This design was run with modified .lib files in place of the original ASAP7 PDK's. Gate delays, capacitances and power were changed (see the excerpt below), so these are not the results of the original ASAP7. The PDK's .lef, .gds and wire RC files are unchanged.

File: src/rtl/dk_sound_sequencer.sv
`default_nettype none
// ============================================================================
// Module   : dk_sound_sequencer
// Brief    : Sample-strobe divider plus four independent trigger-to-pulse
//            sequencers (IDLE -> ACTIVE -> HOLDOFF) that gate the discrete
//            sound datapaths.
// Options  : define DK_SEQ_RETRIGGER_EN to let a fresh trigger edge during
//            ACTIVE reload the pulse length instead of being ignored.
// Revision : 1.0 - initial release
// ============================================================================
module dk_sound_sequencer #(
    parameter int          CLOCK_RATE    = 192000,
    parameter int          SAMPLE_RATE   = 96000,
    parameter logic [63:0] PULSE_SAMPLES = {16'd2800, 16'd1400, 16'd1400, 16'd2800},
    parameter logic [15:0] GAP_SAMPLES   = 16'd8
) (
    input  logic       clk,
    input  logic       I_RSTn,
    input  logic [3:0] trig,
    output logic       audio_clk_en,
    output logic [3:0] sound_en,
    output logic [3:0] busy
);

    localparam int DIV   = CLOCK_RATE / SAMPLE_RATE;
    localparam int DIV_W = (DIV > 1) ? $clog2(DIV) : 1;
    localparam logic [DIV_W-1:0] C_DIV_LAST = DIV_W'(DIV - 1);

    localparam logic [1:0] S_IDLE    = 2'd0;
    localparam logic [1:0] S_ACTIVE  = 2'd1;
    localparam logic [1:0] S_HOLDOFF = 2'd2;

    logic [DIV_W-1:0] div_q;
    logic [DIV_W-1:0] div_d;
    logic             strobe_q;
    logic [3:0]       trig_q;
    logic [3:0]       edge_w;
    logic [3:0]       retrig_w;

    // Free-running divider: wraps at DIV-1, independent of channel activity.
    always_comb begin
        div_d = (div_q == C_DIV_LAST) ? '0 : div_q + 1'b1;
    end

    // Divider count and registered strobe; the strobe is registered so it is
    // low in reset and first appears DIV clocks after release.
    always_ff @(posedge clk or negedge I_RSTn) begin
        if (!I_RSTn) begin
            div_q    <= '0;
            strobe_q <= 1'b0;
        end else begin
            div_q    <= div_d;
            strobe_q <= (div_q == C_DIV_LAST);
        end
    end

    assign audio_clk_en = strobe_q;

    // Previous trigger level for rising-edge detection; cleared in reset so a
    // trigger already high at release counts as an edge.
    always_ff @(posedge clk or negedge I_RSTn) begin
        if (!I_RSTn) begin
            trig_q <= 4'b0000;
        end else begin
            trig_q <= trig;
        end
    end

    assign edge_w = trig & ~trig_q;

`ifdef DK_SEQ_RETRIGGER_EN
    assign retrig_w = edge_w;
`else
    assign retrig_w = 4'b0000;
`endif

    genvar ch;
    generate
        for (ch = 0; ch < 4; ch++) begin : g_ch
            // A zero pulse length still produces a one-sample pulse.
            localparam logic [15:0] C_LOAD =
                (PULSE_SAMPLES[ch*16 +: 16] == 16'd0) ? 16'd1 : PULSE_SAMPLES[ch*16 +: 16];

            logic [1:0]  state_q;
            logic [1:0]  state_d;
            logic [15:0] cnt_q;
            logic [15:0] cnt_d;

            // Next-state logic: counters only move on sample strobes; a
            // retrigger edge (when enabled) outranks expiry in ACTIVE.
            always_comb begin
                state_d = state_q;
                cnt_d   = cnt_q;
                case (state_q)
                    S_IDLE: begin
                        if (edge_w[ch]) begin
                            state_d = S_ACTIVE;
                            cnt_d   = C_LOAD;
                        end
                    end
                    S_ACTIVE: begin
                        if (retrig_w[ch]) begin
                            cnt_d = C_LOAD;
                        end else if (strobe_q) begin
                            if (cnt_q == 16'd1) begin
                                if (GAP_SAMPLES == 16'd0) begin
                                    state_d = S_IDLE;
                                    cnt_d   = 16'd0;
                                end else begin
                                    state_d = S_HOLDOFF;
                                    cnt_d   = GAP_SAMPLES;
                                end
                            end else begin
                                cnt_d = cnt_q - 16'd1;
                            end
                        end
                    end
                    S_HOLDOFF: begin
                        if (strobe_q) begin
                            if (cnt_q == 16'd1) begin
                                state_d = S_IDLE;
                                cnt_d   = 16'd0;
                            end else begin
                                cnt_d = cnt_q - 16'd1;
                            end
                        end
                    end
                    default: begin
                        state_d = S_IDLE;
                        cnt_d   = 16'd0;
                    end
                endcase
            end

            // Channel state and counter registers.
            always_ff @(posedge clk or negedge I_RSTn) begin
                if (!I_RSTn) begin
                    state_q <= S_IDLE;
                    cnt_q   <= 16'd0;
                end else begin
                    state_q <= state_d;
                    cnt_q   <= cnt_d;
                end
            end

            assign sound_en[ch] = (state_q == S_ACTIVE);
            assign busy[ch]     = (state_q != S_IDLE);
        end
    endgenerate

endmodule
`default_nettype wire

File: config.mk
export PLATFORM = asap7
export DESIGN_NAME = dk_sound_sequencer
export DESIGN_NICKNAME = d
export VERILOG_FILES = /design/src/rtl/dk_sound_sequencer.sv
export SDC_FILE = /design/constraint.sdc
export NUM_CORES = 1
export LEC_CHECK = 0
export ABC_AREA = 1
export BC_NLDM_LIB_FILES = /design/modified/asap7sc7p5t_AO_RVT_FF_nldm_211120.lib /design/modified/asap7sc7p5t_INVBUF_RVT_FF_nldm_220122.lib /design/modified/asap7sc7p5t_OA_RVT_FF_nldm_211120.lib /design/modified/asap7sc7p5t_SIMPLE_RVT_FF_nldm_211120.lib /design/modified/asap7sc7p5t_SEQ_RVT_FF_nldm_220123.lib
export BUFFER_PORTS_ARGS = -buffer_cell BUFx3_ASAP7_75t_R
export CAP_MARGIN = 10
export CORE_UTILIZATION = 60
export CORNER = BC
export DETAILED_ROUTE_END_ITERATION = 7
export PLACE_DENSITY = 0.75
export SETUP_SLACK_MARGIN = 40.0
export SLEW_MARGIN = 20
export SYNTH_ARGS = -nofsm -noshare
export SYNTH_HDL_FRONTEND = slang
export SYNTH_SLANG_ARGS = --single-unit
File: constraint.sdc
# times in ps, capacitances in fF
create_clock -name clk -period 250 [get_ports clk]
set_input_delay 12.5 -clock clk [delete_from_list [all_inputs] [get_ports clk]]
set_output_delay 12.5 -clock clk [all_outputs]
set_load 10 [all_outputs]
File: asap7_excerpts/config.mk
# Excerpt of asap7/config.mk
# A value set with ?= is a default, which the design's own settings replace.
export DONT_USE_CELLS          = *x1p*_ASAP7* *xp*_ASAP7*
export DONT_USE_CELLS          += SDF* ICG*
export PLACE_DENSITY ?= 0.60
export MIN_ROUTING_LAYER       ?= M2
export MIN_CLK_ROUTING_LAYER   ?= M4
export MAX_ROUTING_LAYER       ?= M7
File: asap7_excerpts/tech.lef
# Excerpt of asap7/lef/asap7_tech_1x_201209.lef
LAYER M2
  TYPE ROUTING ;
  DIRECTION HORIZONTAL ;
  WIDTH 0.018 ;
  PITCH 0.045 0.036 ;
END M2
LAYER M3
  TYPE ROUTING ;
  DIRECTION VERTICAL ;
  PITCH 0.036 ;
  WIDTH 0.018 ;
END M3
LAYER M4
  TYPE ROUTING ;
  DIRECTION HORIZONTAL ;
  PITCH 0.048 ;
  WIDTH 0.024 ;
END M4
LAYER M5
  TYPE ROUTING ;
  DIRECTION VERTICAL ;
  PITCH 0.048 ;
  WIDTH 0.024 ;
END M5
LAYER M6
  TYPE ROUTING ;
  DIRECTION HORIZONTAL ;
  PITCH 0.064 ;
  WIDTH 0.032 ;
END M6
LAYER M7
  TYPE ROUTING ;
  DIRECTION VERTICAL ;
  PITCH 0.064 ;
  WIDTH 0.032 ;
  TYPE ROUTING ;
  DIRECTION VERTICAL ;
END M7
# Excerpt of asap7/lef/asap7sc7p5t_28_R_1x_220121a.lef
SITE asap7sc7p5t
  CLASS CORE ;
  SIZE 0.054 BY 0.270 ;
END asap7sc7p5t
File: asap7_excerpts/setRC.tcl
# Excerpt of asap7/setRC.tcl
# kohm/um and fF/um, for estimates until the routed wires are extracted.
set_layer_rc -layer M2 -resistance 4.62311E-02 -capacitance 1.84542E-01
set_layer_rc -layer M3 -resistance 3.63251E-02 -capacitance 1.53955E-01
set_layer_rc -layer M4 -resistance 2.03083E-02 -capacitance 1.89434E-01
set_layer_rc -layer M5 -resistance 1.93005E-02 -capacitance 1.71593E-01
set_layer_rc -layer M6 -resistance 1.18619E-02 -capacitance 1.76146E-01
set_layer_rc -layer M7 -resistance 1.25311E-02 -capacitance 1.47030E-01
set_wire_rc -signal -resistance 3.23151E-02 -capacitance 1.73323E-01
set_wire_rc -clock -resistance 5.13971E-02 -capacitance 1.44549E-01
File: asap7_excerpts/modified/cells.lib
/* Modified .lib (not the original ASAP7 values) */
/* An excerpt, not the whole library; the values are the modified ones that the flow read. It holds,
   for a selection of cell families, the type with the most instances after synthesis of the first
   run. Some cells of the worst setup path after layout of the first run are included. Some of that
   path's arcs have their delay table, with only the index points near the path's slews and loads.
   Further tables are examples, with their first few index points only. Units and nominal
   conditions, the same in each file, are given once. Other cells, attributes and tables are
   omitted. */
/* /design/modified/asap7sc7p5t_AO_RVT_FF_nldm_211120.lib (modified) */
library (asap7sc7p5t_AO_RVT_FF_nldm_211120) {
  delay_model : table_lookup;
  capacitive_load_unit (1,ff);
  leakage_power_unit : "1pW";
  time_unit : "1ps";
  voltage_unit : "1V";
  input_threshold_pct_fall : 50;
  input_threshold_pct_rise : 50;
  nom_voltage : 0.77;
  output_threshold_pct_fall : 50;
  output_threshold_pct_rise : 50;
  slew_lower_threshold_pct_fall : 10;
  slew_lower_threshold_pct_rise : 10;
  slew_upper_threshold_pct_fall : 90;
  slew_upper_threshold_pct_rise : 90;
  lu_table_template (delay_template_7x7_x1) {
    variable_1 : input_net_transition;
    variable_2 : total_output_net_capacitance;
  }
  cell (AO21x1_ASAP7_75t_R) {
    area : 0.08748;
    leakage_power () {
      value : 61.5113;
    }
    pin (Y) {
      direction : output;
      function : "(A1 * A2) + (B)";
      timing () {
        related_pin : "A1";
        timing_sense : positive_unate;
        timing_type : combinational;
        cell_rise (delay_template_7x7_x1) {
          index_1 ("5, 10");
          index_2 ("0.72, 1.44, 2.88");
          values ( \
            "17.843, 21.1346, 27.0305", \
            "19.1135, 22.4105, 28.2985" \
          );
        }
      }
    }
    pin (A1) {
      direction : input;
      capacitance : 0.582808;
      rise_capacitance : 0.582808;
      fall_capacitance : 0.574901;
    }
    pin (A2) {
      direction : input;
      capacitance : 0.596123;
      rise_capacitance : 0.596123;
      fall_capacitance : 0.595961;
    }
    pin (B) {
      direction : input;
      capacitance : 0.596395;
      rise_capacitance : 0.589209;
      fall_capacitance : 0.596395;
    }
  }
}
/* /design/modified/asap7sc7p5t_INVBUF_RVT_FF_nldm_220122.lib (modified) */
library (asap7sc7p5t_INVBUF_RVT_FF_nldm_211120) {
  lu_table_template (delay_template_7x7_x1) {
    variable_1 : input_net_transition;
    variable_2 : total_output_net_capacitance;
  }
  cell (BUFx2_ASAP7_75t_R) {
    area : 0.0729;
    leakage_power () {
      value : 91.3275;
    }
    pin (Y) {
      direction : output;
      function : "A";
    }
    pin (A) {
      direction : input;
      capacitance : 0.68091;
      rise_capacitance : 0.68091;
      fall_capacitance : 0.680513;
    }
  }
  cell (BUFx3_ASAP7_75t_R) {
    area : 0.08748;
    pin (Y) {
      direction : output;
      function : "A";
      timing () {
        related_pin : "A";
        timing_sense : positive_unate;
        timing_type : combinational;
        cell_fall (delay_template_7x7_x1) {
          index_1 ("20, 40");
          index_2 ("1.44, 2.88, 5.76");
          values ( \
            "22.7792, 24.9498, 28.6146", \
            "28.9668, 31.3112, 35.1386" \
          );
        }
      }
    }
    pin (A) {
      direction : input;
      capacitance : 0.818345;
      rise_capacitance : 0.818172;
      fall_capacitance : 0.818345;
    }
  }
  cell (INVx1_ASAP7_75t_R) {
    area : 0.04374;
    leakage_power () {
      value : 28.3761;
    }
    pin (Y) {
      direction : output;
      function : "!A";
    }
    pin (A) {
      direction : input;
      capacitance : 0.676879;
      rise_capacitance : 0.676841;
      fall_capacitance : 0.676879;
    }
  }
  cell (INVx2_ASAP7_75t_R) {
    area : 0.05832;
    pin (Y) {
      direction : output;
      function : "!A";
      timing () {
        related_pin : "A";
        timing_sense : negative_unate;
        timing_type : combinational;
        cell_fall (delay_template_7x7_x1) {
          index_1 ("10, 20, 40");
          index_2 ("1.44, 2.88, 5.76");
          values ( \
            "4.41523, 6.08321, 8.81371", \
            "5.55199, 7.77806, 11.1793", \
            "6.96758, 9.97596, 14.5174" \
          );
        }
      }
    }
    pin (A) {
      direction : input;
      capacitance : 1.30725;
      rise_capacitance : 1.3063;
      fall_capacitance : 1.30725;
    }
  }
}
/* /design/modified/asap7sc7p5t_OA_RVT_FF_nldm_211120.lib (modified) */
library (asap7sc7p5t_OA_RVT_FF_nldm_211120) {
  lu_table_template (delay_template_7x7_x1) {
    variable_1 : input_net_transition;
    variable_2 : total_output_net_capacitance;
  }
  power_lut_template (power_template_7x7_x1) {
    variable_1 : input_transition_time;
    variable_2 : total_output_net_capacitance;
  }
  cell (OAI21x1_ASAP7_75t_R) {
    area : 0.11664;
    leakage_power () {
      value : 75.0912;
    }
    pin (Y) {
      direction : output;
      function : "(!A1 * !A2) + (!B)";
      timing () {
        related_pin : "A1";
        timing_sense : negative_unate;
        timing_type : combinational;
        cell_fall (delay_template_7x7_x1) {
          index_1 ("5, 10");
          index_2 ("0.72, 1.44");
          values ( \
            "4.89609, 6.20114", \
            "5.53343, 6.97281" \
          );
        }
      }
      internal_power () {
        related_pin : "B";
        when : "(!A1 * A2)";
        rise_power (power_template_7x7_x1) {
          index_1 ("5, 10, 20");
          index_2 ("0.72, 1.44, 2.88");
          values ( \
            "0.771129, 0.78604, 0.806778", \
            "0.753265, 0.762263, 0.781274", \
            "0.753479, 0.760307, 0.767421" \
          );
        }
      }
    }
    pin (A1) {
      direction : input;
      capacitance : 1.26399;
      rise_capacitance : 1.26399;
      fall_capacitance : 1.24942;
    }
    pin (A2) {
      direction : input;
      capacitance : 1.1005;
      rise_capacitance : 1.09916;
      fall_capacitance : 1.1005;
    }
    pin (B) {
      direction : input;
      capacitance : 1.40647;
      rise_capacitance : 1.40584;
      fall_capacitance : 1.40647;
    }
  }
}
/* /design/modified/asap7sc7p5t_SIMPLE_RVT_FF_nldm_211120.lib (modified) */
library (asap7sc7p5t_SIMPLE_RVT_FF_nldm_250407) {
  lu_table_template (delay_template_7x7) {
    variable_1 : input_net_transition;
    variable_2 : total_output_net_capacitance;
  }
  power_lut_template (power_template_7x7) {
    variable_1 : input_transition_time;
    variable_2 : total_output_net_capacitance;
  }
  cell (AND2x2_ASAP7_75t_R) {
    area : 0.08748;
    cell_leakage_power : 91.3895;
    leakage_power () {
      value : 91.3895;
    }
    pin (Y) {
      direction : output;
      function : "(A * B)";
      timing () {
        related_pin : "A";
        timing_sense : positive_unate;
        timing_type : combinational;
        cell_rise (delay_template_7x7) {
          index_1 ("5, 10, 20, 40");
          index_2 ("1.44, 2.88, 5.76");
          values ( \
            "15.9792, 18.7153, 23.4351", \
            "17.0457, 19.7792, 24.4928", \
            "18.9492, 21.6972, 26.4248", \
            "21.6869, 24.4891, 29.3006" \
          );
        }
      }
    }
    pin (A) {
      direction : input;
      capacitance : 0.599459;
      rise_capacitance : 0.599459;
      fall_capacitance : 0.58749;
    }
    pin (B) {
      direction : input;
      capacitance : 0.611632;
      rise_capacitance : 0.610707;
      fall_capacitance : 0.611632;
    }
  }
  cell (NAND2x1_ASAP7_75t_R) {
    area : 0.08748;
    cell_leakage_power : 60.6089;
    leakage_power () {
      value : 60.6089;
    }
    pin (Y) {
      direction : output;
      function : "(!A) + (!B)";
      timing () {
        related_pin : "A";
        timing_sense : negative_unate;
        timing_type : combinational;
        cell_rise (delay_template_7x7) {
          index_1 ("5, 10");
          index_2 ("1.44, 2.88");
          values ( \
            "8.0009, 11.1924", \
            "9.35472, 12.568" \
          );
        }
      }
      internal_power () {
        related_pin : "B";
        rise_power (power_template_7x7) {
          index_1 ("5, 10, 20");
          index_2 ("0.72, 1.44");
          values ( \
            "0.32633, 0.356784", \
            "0.297632, 0.324054", \
            "0.287487, 0.303293" \
          );
        }
      }
    }
    pin (A) {
      direction : input;
      capacitance : 1.17609;
      rise_capacitance : 1.17609;
      fall_capacitance : 1.13939;
    }
    pin (B) {
      direction : input;
      capacitance : 1.1778;
      rise_capacitance : 1.17604;
      fall_capacitance : 1.1778;
    }
  }
  cell (NOR2x1_ASAP7_75t_R) {
    area : 0.08748;
    cell_leakage_power : 35.3221;
    leakage_power () {
      value : 35.3221;
    }
    pin (Y) {
      direction : output;
      function : "(!A * !B)";
      timing () {
        related_pin : "B";
        timing_sense : negative_unate;
        timing_type : combinational;
        cell_rise (delay_template_7x7) {
          index_1 ("5, 10, 20");
          index_2 ("0.72, 1.44, 2.88, 5.76");
          values ( \
            "5.25628, 6.98313, 10.3137, 16.8509", \
            "6.46866, 8.29849, 11.6562, 18.2178", \
            "8.0245, 10.4742, 14.4042, 20.9984" \
          );
        }
      }
    }
    pin (A) {
      direction : input;
      capacitance : 1.23107;
      rise_capacitance : 1.18961;
      fall_capacitance : 1.23107;
    }
    pin (B) {
      direction : input;
      capacitance : 1.24773;
      rise_capacitance : 1.24773;
      fall_capacitance : 1.24552;
    }
  }
  cell (OR2x2_ASAP7_75t_R) {
    area : 0.08748;
    cell_leakage_power : 117.479;
    leakage_power () {
      value : 117.479;
    }
    pin (Y) {
      direction : output;
      function : "(A) + (B)";
      timing () {
        related_pin : "A";
        timing_sense : positive_unate;
        timing_type : combinational;
        cell_rise (delay_template_7x7) {
          index_1 ("5, 10, 20");
          index_2 ("1.44, 2.88, 5.76");
          values ( \
            "15.5692, 18.1365, 22.6623", \
            "17.2704, 19.831, 24.3652", \
            "20.4766, 23.0372, 27.5593" \
          );
        }
      }
    }
    pin (A) {
      direction : input;
      capacitance : 0.488001;
      rise_capacitance : 0.477284;
      fall_capacitance : 0.488001;
    }
    pin (B) {
      direction : input;
      capacitance : 0.486236;
      rise_capacitance : 0.486236;
      fall_capacitance : 0.48575;
    }
  }
  cell (TIEHIx1_ASAP7_75t_R) {
    area : 0.04374;
    cell_leakage_power : 1.1243;
    leakage_power () {
      value : 1.1243;
    }
    pin (H) {
      direction : output;
      function : "1";
    }
  }
  cell (XOR2x2_ASAP7_75t_R) {
    area : 0.16038;
    cell_leakage_power : 182.955;
    leakage_power () {
      value : 182.955;
    }
    pin (Y) {
      direction : output;
      function : "(A * !B) + (!A * B)";
      timing () {
        related_pin : "A";
        timing_sense : non_unate;
        timing_type : combinational;
        cell_rise (delay_template_7x7) {
          index_1 ("5, 10");
          index_2 ("1.44, 2.88");
          values ( \
            "21.8279, 24.2709", \
            "23.2145, 25.6613" \
          );
        }
      }
    }
    pin (A) {
      direction : input;
      capacitance : 1.06553;
      rise_capacitance : 0.983029;
      fall_capacitance : 1.06553;
    }
    pin (B) {
      direction : input;
      capacitance : 1.15746;
      rise_capacitance : 1.15746;
      fall_capacitance : 1.15046;
    }
  }
}
/* /design/modified/asap7sc7p5t_SEQ_RVT_FF_nldm_220123.lib (modified) */
library (asap7sc7p5t_SEQ_RVT_FF_nldm_220123) {
  lu_table_template (delay_template_7x7) {
    variable_1 : input_net_transition;
    variable_2 : total_output_net_capacitance;
  }
  power_lut_template (passive_power_template_7x1) {
    variable_1 : input_transition_time;
  }
  cell (DFFASRHQNx1_ASAP7_75t_R) {
    area : 0.37908;
    leakage_power () {
      value : 204.018;
    }
    pin (QN) {
      direction : output;
      function : "IQN";
      timing () {
        related_pin : "CLK";
        timing_sense : non_unate;
        timing_type : rising_edge;
        cell_fall (delay_template_7x7) {
          index_1 ("10, 20, 40");
          index_2 ("1.44, 2.88");
          values ( \
            "48.2746, 55.5387", \
            "51.49, 58.764", \
            "56.2588, 63.5222" \
          );
        }
      }
    }
    pin (CLK) {
      direction : input;
      capacitance : 0.427679;
      rise_capacitance : 0.427679;
      fall_capacitance : 0.427514;
      internal_power () {
        when : "(!D * !RESETN * !SETN * !QN)";
        rise_power (passive_power_template_7x1) {
          index_1 ("5, 10");
          values ( \
            "0.525165, 0.517566" \
          );
        }
      }
    }
    pin (D) {
      direction : input;
      capacitance : 0.529915;
      rise_capacitance : 0.529915;
      fall_capacitance : 0.527434;
    }
    pin (RESETN) {
      direction : input;
      capacitance : 0.682473;
      rise_capacitance : 0.682473;
      fall_capacitance : 0.680258;
    }
    pin (SETN) {
      direction : input;
      capacitance : 0.989791;
      rise_capacitance : 0.987793;
      fall_capacitance : 0.989791;
    }
    ff (IQN,IQNN) {
      clear : "!SETN";
      clocked_on : "CLK";
      next_state : "!D";
      preset : "!RESETN";
    }
  }
}
Results with the modified .lib:
Cells and area after synthesis of the first run, for the excerpt's cell types
{ "synth_cell_usage": {"columns": ["cell_type", "n", "total_area_um2"], "rows": [
  ["INVx1", 119, 5.205],
  ["NAND2x1", 95, 8.311],
  ["OAI21x1", 94, 10.964],
  ["DFFASRHQNx1", 78, 29.568],
  ["NOR2x1", 63, 5.511],
  ["XOR2x2", 17, 2.726],
  ["AO21x1", 13, 1.137],
  ["AND2x2", 10, 0.875],
  ["OR2x2", 5, 0.437],
  ["BUFx2", 5, 0.364],
  ["INVx2", 4, 0.233],
  ["BUFx3", 2, 0.175],
  ["TIEHIx1", 1, 0.044],
  ["other types (18)", 80, 11.110],
  ["all cells", 586, 76.662]
]} }

Cell delays on the worst setup path of the routed design of the first run
Loads are pin plus wire capacitance. Wire resistance can move a delay away from a plain table lookup.
{ "layout_launch": {"path_type": "register to register", "launch_clk_at_ps": 66.1} }
{ "layout_arcs": {"columns": ["cell_type", "pins", "edges", "wire_delay_in_ps", "input_transition_ps", "output_load_fF", "cell_delay_ps"], "rows": [
  ["DFFASRHQNx1", "CLK to QN", "rise to fall", 0.0, 22.3, 2.46, 57.2],
  ["BUFx3", "A to Y", "fall to fall", 0.1, 28.8, 2.53, 27.2],
  ["NAND2x2", "B to Y", "fall to rise", 0.1, 11.3, 4.06, 9.8],
  ["INVx2", "A to Y", "rise to fall", 0.2, 22.2, 2.18, 6.8],
  ["NAND2x1", "A to Y", "fall to rise", 0.2, 8.7, 1.54, 9.2],
  ["OAI21x1", "B to Y", "rise to fall", 0.1, 11.8, 6.85, 17.3],
  ["BUFx3", "A to Y", "fall to fall", 0.8, 32.4, 3.93, 30.2],
  ["NOR2x1", "B to Y", "fall to rise", 0.2, 14.7, 2.04, 10.8],
  ["AND2x2", "A to Y", "rise to rise", 0.1, 16.4, 1.33, 18.0],
  ["OAI21x1", "A1 to Y", "rise to fall", 0.1, 9.5, 0.75, 5.5],
  ["INVx1", "A to Y", "fall to rise", 0.1, 11.3, 0.61, 5.1]
]} }
{ "layout_capture": {"arrival_time_ps": 265.4, "required_time_ps": 304.9, "path_slack_ps": 39.5} }

Results with the modified .lib:
==> metrics.log, run 1 <==
INFO  metric crit_fanout = 4
INFO  metric max_slew_margin = between 20% and 30%
INFO  metric overflow = 0
INFO  metric drt-initial-drc-count = 42
INFO  metric synth_area_per_cell = between 0.1 and 0.15 µm²
INFO  metric drt.antenna.violating_nets = 0
INFO  metric post-route-util = between 70% and 80%
INFO  metric power_report.internal_total = 1.27 mW
INFO  metric htreeDepth = 3
INFO  metric grt_setup_unrepaired = true
INFO  metric routed-wl-m4 = around 76 µm
INFO  metric core = 124 µm²
INFO  metric comb_power_share = about two fifths
INFO  metric total_switching_power = 0.629 mW
INFO  metric layout-drive-gt1-share = 23.5%
INFO  metric final_min_period_over_clock_period = about 84%
INFO  metric slew_viol_final = 0
INFO  metric tritoncts_num_sinks = a little under 80
INFO  metric wl_m2 = 482 µm
INFO  metric drc_errors = 0
INFO  metric gp_congestion = between 0.4 and 0.5
INFO  metric r2r_slack = between 30 and 40 ps
INFO  metric final_cell_mix = INVx1_ASAP7_75t_R, OAI21x1_ASAP7_75t_R, NAND2x1_ASAP7_75t_R
INFO  metric insertedDiodeCount = 0
INFO  metric grt.total_usage = under 10%
INFO  metric hold_path.class = in -> async
INFO  metric cts-root-buf = BUFx4_ASAP7_75t_R
INFO  metric die_height = around 13 µm
INFO  metric worst_skew_pair.late_latency = 67 ps
INFO  metric max_cap_viol_count = 0
INFO  metric drt-total-wl = ~1.2 mm
INFO  metric worstSetupPathType = reg -> reg
INFO  metric route.vias.total = between 5000 and 6000
INFO  metric outcome = complete, no violations
INFO  metric worst_setup_sp_type = register
INFO  metric clock_tree.buffer_depth = 2
INFO  metric i_o_pins = 15
INFO  metric synth_cell_type_count = 31
INFO  metric synth-seq-area-share = 38.6%
INFO  metric p_leak = ~53 nW
INFO  metric power.sequential.fraction = approximately 39%
INFO  metric layout.nets = 749
INFO  metric power.share.switching = 33.1%
INFO  metric max_freq = between 4000 and 5000 MHz
INFO  metric worstSetupStartpoint = g_ch[1].state_q[1]
INFO  metric numPlacedInstances = 757
INFO  metric cts_tree = done
INFO  metric rows = roughly 40
INFO  metric synthCells = roughly 590
INFO  metric layout_commonest_cell = INVx1_ASAP7_75t_R
INFO  metric syn-cell-area = ~77 µm²
INFO  metric clkSlewWorstSetupHoldPaths = between 20 and 25 ps
INFO  metric fin_area = approximately 91 µm²
INFO  metric area_delta_synth_final = 19.1%
INFO  metric via_count_of_the_first_global_routing_pass = between 4000 and 5000
INFO  metric grt_first_pass_wirelength = around 2.1 mm
INFO  metric timing.critical_path.required = between 300 and 400 ps
INFO  metric post_place_cell_area = approximately 84 µm²
INFO  metric first_pass_iters = 2
INFO  metric routed-wl-m3 = around 670 µm
INFO  metric detail_route.vias_per_cell = approximately 6
INFO  metric tritoncts.num_buffers = 9
INFO  metric synthesis.yosys.warnings = 1
INFO  metric avgRoutedWirePerCell = roughly 1.5 µm
INFO  metric initial_core_util = between 60 and 70%
INFO  metric peakVddDrop = approximately 15000 µV
INFO  metric dp_hpwl = slightly below 900 µm
INFO  metric pin_count_of_the_biggest_net_entering_global_routing = between 70 and 80
INFO  metric number_of_standard_cells_in_the_final_layout_excluding_fillers = 830
INFO  metric pd_cells = about 21000 nW/µm²
INFO  metric design.die.area = 177 µm²
INFO  metric period_minus_slack = roughly 210 ps
INFO  metric setup_viol_count_final = 0
INFO  metric filler_cell_count = around 660
INFO  metric finalClockSkew = ~4.2 ps
INFO  metric die_w = 13.3 µm
INFO  metric worstMarginPinSlew = ~230 ps
INFO  metric io_buffers = 14
INFO  metric final.setup.tns = 0 ps
INFO  metric timing.critical_path.arrival = approximately 270 ps
INFO  metric critPathCaptureType = register
INFO  metric critical_path.reg2reg.startpoint = g_ch[1].state_q[1]
INFO  metric power.share.clock = just over 20%
INFO  metric yosys_register_bits = 78
INFO  metric final_hold_viol_count = 0
[per-layer routing]
layer,vias to the layer above,GRT usage (%),part of all wire [%]
M1,2022,-,-
M2,2848,20.9,39
M3,170,19.0,53
M4,23,1.86,6.1
M5,0,2.44,1.8
M6,0,0,0
M7,-,0,0
[kinds of logic after synthesis]
| logic type | after synthesis | synth area share (%) |
|---|---|---|
| flops | 78 | 38.6 |
| simple gates | 218 | 27.7 |
| xor+xnor | 33 | 6.98 |
| other cells | 1 | 0.0571 |
| buf+inv | 136 | 8.77 |
| compound gates | 120 | 17.9 |
[power by group through the flow]
stage               clock, mW  sequential (mW)  combinational (mW)
floorplan                   0            0.764               0.617
global placement            0            0.763               0.693
detailed placement          0            0.764               0.702
CTS                     0.388            0.744               0.752
global route            0.407            0.748               0.803
finish                  0.384            0.743               0.772
[path summary, 6_finish.rpt]
path	end	cells past startpoint
worst max-delay path	g_ch[1].cnt_q[2]	10
worst min-delay path	g_ch[2].cnt_q[15]	3
worst max register to register	g_ch[1].cnt_q[2]	10
worst min register to register	div_q	0
max in group asynchronous	g_ch[1].cnt_q[15]	3
min in group clk	trig_q[3]	5
[worst max-delay path, cell delays in order (launching register included)]
cell and delay [ps]:
DFFASRHQNx1_ASAP7_75t_R 57, BUFx3_ASAP7_75t_R 27, NAND2x2_ASAP7_75t_R 10, INVx2_ASAP7_75t_R 7, NAND2x1_ASAP7_75t_R 9, OAI21x1_ASAP7_75t_R 17, BUFx3_ASAP7_75t_R 30, NOR2x1_ASAP7_75t_R 11
AND2x2_ASAP7_75t_R 18, OAI21x1_ASAP7_75t_R 6, INVx1_ASAP7_75t_R 5
[registers in the layout, indices dropped and copies added (netlist names)]
| register | cells |
|---|---|
| g_ch.state_q | 8 |
| g_ch.cnt_q | 64 |
| trig_q | 4 |
| audio_clk_en | 1 |
| div_q | 1 |
[layout make-up]
type | instances | area, µm² | share of cell area, %
clock inverter | 2 | 0.117 | 0.128
tap | 82 | 2.39 | 2.62
clock buffer | 14 | 1.50 | 1.64
sequential | 78 | 29.6 | 32.4
tie | 78 | 3.41 | 3.74
inverter | 127 | 5.88 | 6.43
timing repair buffer | 78 | 7.29 | 7.98
multi-input combinational | 371 | 41.2 | 45.1
[synthesized netlist by cell type]
master,number,area (µm²)
OAI21x1_ASAP7_75t_R,94,11.0
XOR2x2_ASAP7_75t_R,17,2.73
OR4x1_ASAP7_75t_R,1,0.102
XNOR2x1_ASAP7_75t_R,2,0.350
NOR3x1_ASAP7_75t_R,13,2.08
AOI21x1_ASAP7_75t_R,4,0.467
DFFASRHQNx1_ASAP7_75t_R,78,29.6
INVx1_ASAP7_75t_R,119,5.21
INVx3_ASAP7_75t_R,2,0.146
NAND2x2_ASAP7_75t_R,7,1.02
OR2x2_ASAP7_75t_R,5,0.437
INVx4_ASAP7_75t_R,1,0.0875
TIEHIx1_ASAP7_75t_R,1,0.0437
BUFx12f_ASAP7_75t_R,1,0.262
XOR2x1_ASAP7_75t_R,2,0.350
AND2x2_ASAP7_75t_R,10,0.875
AO21x1_ASAP7_75t_R,13,1.14
INVx5_ASAP7_75t_R,1,0.102
AND3x1_ASAP7_75t_R,6,0.525
BUFx3_ASAP7_75t_R,2,0.175
OA21x2_ASAP7_75t_R,4,0.408
INVx2_ASAP7_75t_R,4,0.233
NOR2x2_ASAP7_75t_R,1,0.146
BUFx6f_ASAP7_75t_R,1,0.146
BUFx2_ASAP7_75t_R,5,0.365
NAND3x1_ASAP7_75t_R,9,1.44
OAI22x1_ASAP7_75t_R,5,0.729
NAND2x1_ASAP7_75t_R,95,8.31
NOR2x1_ASAP7_75t_R,63,5.51
AND4x1_ASAP7_75t_R,8,0.816
XNOR2x2_ASAP7_75t_R,12,1.92
[per-stage QoR]
step	hold WS (ps)	total power [mW]	worst slack [ps]
6_report	11.1	1.90	39.5
5_1_grt	9.92	1.96	32.4
4_1_cts	0.826	1.88	37.4
3_5_place_dp	16.1	1.47	23.5
3_3_place_gp	16.1	1.46	26.8
2_1_floorplan	-6.94	1.38	26.8
[repair_timing]
action                                  in CTS  in global routing
endpoints found under the setup margin      45                 35
hold buffers                                17                  1
pin swaps                                    2                  9
gates resized for setup                     17                 13
endpoints found under the hold margin      120                  2
setup buffers                               21                 18
(Power assumes the default switching activity.)
==> run 2, diff against run 1 <==
clock period = 220 ps   (was 250 ps; I/O delays follow)
Results with the modified .lib:
==> metrics.log, run 2 (same netlist as run 1, synthesis figures left out) <==
INFO  metric layout_commonest_cell = INVx1_ASAP7_75t_R
INFO  metric timing.critical_path.required = roughly 280 ps
INFO  metric worstMarginPinSlew = 190 ps
INFO  metric reg.largest.list = g_ch.cnt_q: 64 flops, g_ch.state_q: 8 flops, trig_q: 4 flops
INFO  metric final_critical_path_setup_slack = roughly 8 ps
INFO  metric drc_errors = 0
INFO  metric critPathCaptureType = register
INFO  metric grt_first_pass_wirelength = about 2.2 mm
INFO  metric max_freq = about 4700 MHz
INFO  metric die_w = 13.3 µm
INFO  metric max_cap_viol_count = 0
INFO  metric clock_tree.buffer_depth = 2
INFO  metric final_min_period_over_clock_period = 96.5%
INFO  metric overflow = 0
INFO  metric drt.antenna.violating_nets = 0
INFO  metric die_height = 13.3 µm
INFO  metric pd_cells = 24700 nW/µm²
INFO  metric area_delta_synth_final = 29.6%
INFO  metric clkSlewWorstSetupHoldPaths = 24 ps
INFO  metric route.vias.total = 5332
INFO  metric top_register = g_ch.cnt_q
INFO  metric tritoncts.num_buffers = 9
INFO  metric final_cell_mix = INVx1_ASAP7_75t_R, OAI21x1_ASAP7_75t_R, BUFx3_ASAP7_75t_R
INFO  metric worstReg2RegEnd = g_ch[2].cnt_q[15]
INFO  metric final.setup.tns = 0 ps
INFO  metric first_pass_iters = 2
INFO  metric grt.total_usage = a little under a tenth
INFO  metric drt-total-wl = 1.32 mm
INFO  metric setup_viol_count_final = 0
INFO  metric whs_endpoint = trig_q[0]
INFO  metric insertedDiodeCount = 0
INFO  metric hold_path.startpoint = trig[0]
INFO  metric finalClockSkew = 3.73 ps
INFO  metric r2r_slack = 8 ps
INFO  metric pin_count_of_the_biggest_net_entering_global_routing = 65
INFO  metric cts-root-buf = BUFx4_ASAP7_75t_R
INFO  metric drt-initial-drc-count = just over 90
INFO  metric hold_path.class = in -> reg
INFO  metric timing.critical_path.arrival = between 200 and 300 ps
INFO  metric tritoncts_num_sinks = 78
INFO  metric worst_setup_sp_type = register
INFO  metric final_hold_viol_count = 0
INFO  metric design.die.area = approximately 180 µm²
INFO  metric htreeDepth = 3
INFO  metric detail_route.vias_per_cell = between 6 and 7
INFO  metric peakVddDrop = between 20000 and 25000 µV
INFO  metric initial_core_util = roughly three fifths
INFO  metric r2r_cells = 11
INFO  metric worst_skew_pair.late_latency = roughly 68 ps
INFO  metric post-place-ws = ~9.3 ps
INFO  metric layout-drive-gt1-share = about a third
INFO  metric worstSetupPathType = reg -> reg
INFO  metric cts_tree = done
INFO  metric dp_hpwl = 899 µm
INFO  metric i_o_pins = 15
INFO  metric avgRoutedWirePerCell = around 1.5 µm
INFO  metric critical_path.reg2reg.startpoint = g_ch[2].state_q[0]
INFO  metric crit_fanout = 4
INFO  metric outcome = complete, no violations
INFO  metric layout.nets = around 800
INFO  metric via_count_of_the_first_global_routing_pass = about 5000
INFO  metric io_buffers = 14
INFO  metric worstHoldPathCells = 5
INFO  metric largest_register_ffs = 64
INFO  metric max_slew_margin = about two fifths
INFO  metric period_minus_slack = about 210 ps
INFO  metric slew_viol_final = 0
INFO  metric p_leak = ~63 nW
INFO  metric gp_congestion = 0.493
INFO  metric core = approximately 120 µm²
INFO  metric grt_setup_unrepaired = true
INFO  metric rows = a little over 40
==> run 2: critical path, cell delays in order (launching register included) <==
cell	delay [ps]
DFFASRHQNx1_ASAP7_75t_R	54
BUFx3_ASAP7_75t_R	28
NAND2x2_ASAP7_75t_R	13
INVx2_ASAP7_75t_R	7
NAND2x1_ASAP7_75t_R	8
OAI21x1_ASAP7_75t_R	15
BUFx6f_ASAP7_75t_R	28
NOR3x2_ASAP7_75t_R	12
NAND3x1_ASAP7_75t_R	10
NAND2x1_ASAP7_75t_R	8
INVx1_ASAP7_75t_R	6
NOR2x1_ASAP7_75t_R	7
==> run 2: cell type report <==
class                   count  area (µm²)
fillers                   560        24.9
tie cells                  78        3.41
clock buffers              13        1.82
repair buffers            129        12.6
clock inverters             3       0.233
flip-flops and latches     78        29.6
repair inverters            2       0.131
inverters                 127        6.09
well taps                  82        2.39
multi-input cells         371        43.2
==> run 2: worst max-delay path by stage <==
stage	from	end	slack [ps]	cells past startpoint
after floorplan	g_ch[0].state_q[0]	g_ch[0].cnt_q[10]	-3	10
after global placement	g_ch[0].state_q[0]	g_ch[0].cnt_q[5]	14	7
after detailed placement	g_ch[3].state_q[1]	g_ch[3].cnt_q[13]	9	6
after CTS	g_ch[3].state_q[1]	sound_en[3]	9	4
after global routing	g_ch[3].state_q[1]	sound_en[3]	1	4
final	g_ch[2].state_q[0]	g_ch[2].cnt_q[15]	8	11
==> run 2: metal layers <==
metal | wire length (µm) | track usage [%]
M2 | 487 | 20.9
M3 | 720 | 20.7
M4 | 85 | 1.61
M5 | 28 | 2.88
M6 | 0 | 0
M7 | 0 | 0
==> run 2: power by group <==
part	total, mW	switching [mW]	internal, mW
Sequential	0.825	0.0557	0.770
Combinational	1.09	0.524	0.562
Clock	0.540	0.187	0.353
==> run 2: repair_timing <==
action                                 4_1_cts  5_1_grt
pin swaps                                   39       35
setup endpoints to repair                   80       81
endpoints found under the hold margin      126        2
resized for setup                           54       22
setup buffers                               49       19
cloned                                       1        1
hold buffers                                19        1
==> run 2: metrics by stage <==
step           hold slack (ps)  area [µm²]  instances  util [%]  total power, mW
2_1_floorplan            -8.44        81.6        663         -             1.58
3_3_place_gp              14.5        86.6        777      69.6             1.72
3_5_place_dp              14.6        86.6        777      69.6             1.73
4_1_cts                   2.87        96.5        862      77.6             2.43
5_1_grt                   5.44        99.4        883      79.9             2.52
6_report                  10.4        99.4        883      79.9             2.45
==> run 3, diff against run 2 <==
CORE_MARGIN = 1.2   (was unset)
REMOVE_ABC_BUFFERS = 1   (was unset)
Results with the modified .lib:
==> metrics.log, run 3 (same netlist as run 1, synthesis figures left out) <==
INFO  metric outcome = complete, no violations
INFO  metric tritoncts.num_buffers = 9
INFO  metric timing.critical_path.arrival = a little over 200 ps
INFO  metric peakVddDrop = between 30000 and 40000 µV
INFO  metric worstMarginPinSlew = around 120 ps
INFO  metric layout-drive-gt1-share = about a third
INFO  metric dp_hpwl = ~900 µm
INFO  metric max_freq = between 4000 and 5000 MHz
INFO  metric worst_skew_pair.late_latency = just under 70 ps
INFO  metric post-layout-total-power = 2.46 mW
INFO  metric post-place-ws = 6.05 ps
INFO  metric cts_tree = done
INFO  metric area_delta_synth_final = 30.0%
INFO  metric power.share.clock = between 20% and 30%
INFO  metric wl_m2 = about 500 µm
INFO  metric hold_path.class = in -> async
INFO  metric power.share.switching = around 31%
INFO  metric io_buffers = 14
INFO  metric die_height = around 14 µm
INFO  metric route.vias.total = ~5300
INFO  metric first_pass_iters = 4
INFO  metric top_register = g_ch.cnt_q
INFO  metric i_o_pins = 15
INFO  metric worst_setup_sp_type = register
INFO  metric crit_path_top_delay_cell = DFFASRHQNx1_ASAP7_75t_R
INFO  metric routed-wl-m3 = 751 µm
INFO  metric p_leak = roughly 64 nW
INFO  metric largest_register_ffs = 64
INFO  metric die_w = between 10 and 15 µm
INFO  metric drt-total-wl = 1.36 mm
INFO  metric max_cap_viol_count = 0
INFO  metric reg.largest.list = g_ch.cnt_q: 64 flops, g_ch.state_q: 8 flops, trig_q: 4 flops
INFO  metric route.top_layer_used = M5
INFO  metric r2r_slack = approximately 6.4 ps
INFO  metric avgRoutedWirePerCell = around 1.5 µm
INFO  metric grt_first_pass_wirelength = around 2.3 mm
INFO  metric insertedDiodeCount = 0
INFO  metric final_cell_mix = INVx1_ASAP7_75t_R, OAI21x1_ASAP7_75t_R, BUFx3_ASAP7_75t_R
INFO  metric number_of_standard_cells_in_the_final_layout_excluding_fillers = a little under 900
INFO  metric drt-initial-drc-count = 50
INFO  metric grt.total_usage = ~9%
INFO  metric layout_commonest_cell = INVx1_ASAP7_75t_R
INFO  metric via_count_of_the_first_global_routing_pass = between 5000 and 6000
INFO  metric power_report.internal_total = between 1.5 and 2 mW
INFO  metric tritoncts_num_sinks = 78
INFO  metric timing.critical_path.required = 209 ps
INFO  metric drt.antenna.violating_nets = 0
INFO  metric crit_family = flip-flops
INFO  metric grt_setup_unrepaired = true
INFO  metric worstSetupPathType = reg -> out
INFO  metric numPlacedInstances = slightly below 800
INFO  metric final_min_period_over_clock_period = about 100%
INFO  metric crit_path_cell_trace = NAND2x2, BUFx6f, BUFx12f
INFO  metric crit_fanout = 4
INFO  metric final_critical_path_setup_slack = roughly 6.1 ps
INFO  metric detail_route.vias_per_cell = 6.01
INFO  metric core = approximately 120 µm²
INFO  metric clkSlewWorstSetupHoldPaths = approximately 22 ps
INFO  metric total_switching_power = approximately 0.76 mW
INFO  metric finalClockSkew = 4.52 ps
INFO  metric max_slew_margin = slightly above 60%
INFO  metric gp_congestion = a little over 0.5
INFO  metric pin_count_of_the_biggest_net_entering_global_routing = 79
INFO  metric layout.nets = slightly above 800
INFO  metric routed-wl-m4 = 81 µm
INFO  metric rows = 41
INFO  metric post-route-util = 80.1%
INFO  metric clock_tree.buffer_depth = 2
INFO  metric design.die.area = around 190 µm²
INFO  metric timing.critical_path.buf_inv = 2
INFO  metric setup_viol_count_final = 0
INFO  metric drc_errors = 0
INFO  metric cts-root-buf = BUFx4_ASAP7_75t_R
INFO  metric overflow = 0
INFO  metric power.sequential.fraction = roughly a third
INFO  metric comb_power_share = 45.9%
INFO  metric finalHoldWorstSlack = 1.26 ps
INFO  metric initial_core_util = between 60 and 70%
INFO  metric htreeDepth = 3
INFO  metric final_hold_viol_count = 0
INFO  metric critPathCaptureType = output pin
INFO  metric period_minus_slack = 214 ps
INFO  metric slowest_delay = 73 ps
INFO  metric pd_cells = around 25000 nW/µm²
INFO  metric slew_viol_final = 0
[run 3: changes by cell type in the layout (fill, tap and decap cells not counted), sizes merged]
| cell | change |
|---|---|
| BUF | +8 |
| INV | -4 |
[run 3: layer usage]
metal | vias up | GRT usage, %
M6 | 0 | 0
M2 | 2971 | 19.2
M4 | 21 | 1.61
M5 | 0 | 2.63
M3 | 206 | 19.9
M1 | 2137 | -
M7 | - | 0
[run 3: final timing paths]
path / start / end / cells after the start
max in group asynchronous: I_RSTn / g_ch[0].cnt_q[4] / 4
min in group clk: trig[3] / trig_q[3] / 5
max reg2reg: g_ch[0].state_q[0] / g_ch[0].cnt_q[14] / 10
min: I_RSTn / g_ch[3].cnt_q[2] / 4
max: g_ch[0].state_q[0] / busy[0] / 3
min reg2reg: div_q / audio_clk_en / 1
[run 3: what timing repair did]
item                                    in CTS  in global routing
endpoints found under the hold margin      116                  0
pin swaps                                   45                 40
endpoints found under the setup margin      73                 80
hold buffers                                18                  0
setup buffers                               58                 17
resized for setup                           80                 24
gates cloned                                 1                  0
[run 3: worst register-to-register path: stages, from the launching register on]
cell	delay, ps
DFFASRHQNx1_ASAP7_75t_R	73
NAND2x2_ASAP7_75t_R	19
INVx4_ASAP7_75t_R	7
NAND2x2_ASAP7_75t_R	6
OAI21x1_ASAP7_75t_R	21
BUFx6f_ASAP7_75t_R	31
NOR3x2_ASAP7_75t_R	10
NAND3x1_ASAP7_75t_R	10
NAND2x1_ASAP7_75t_R	10
INVx1_ASAP7_75t_R	7
NOR2x1_ASAP7_75t_R	7
[run 3: stage by stage]
step / cell area [µm²] / TNS, ps
after global routing: 99.6 / -1.94
after floorplan: 79.1 / -323
final: 99.6 / 0
after global placement: 85.3 / 0
after detailed placement: 85.3 / 0
after CTS: 97.0 / 0
[run 3: final cells by class]
class	count	area (µm²)
Timing Repair Buffer	135	13.4
Clock buffer	15	1.85
Timing Repair inverter	1	0.0583
Fill cell	585	24.7
Multi-Input combinational cell	371	42.9
Tap cell	82	2.39
Inverter	127	6.05
Tie cell	78	3.41
Sequential cell	78	29.6
[run 3: power by group through the flow]
stage / logic, mW / clock network [mW] / registers (mW)
final: 1.13 / 0.507 / 0.825
after floorplan: 0.677 / 0 / 0.864
after global placement: 0.831 / 0 / 0.848
after global routing: 1.17 / 0.526 / 0.829
after CTS: 1.08 / 0.510 / 0.826
after detailed placement: 0.840 / 0 / 0.850
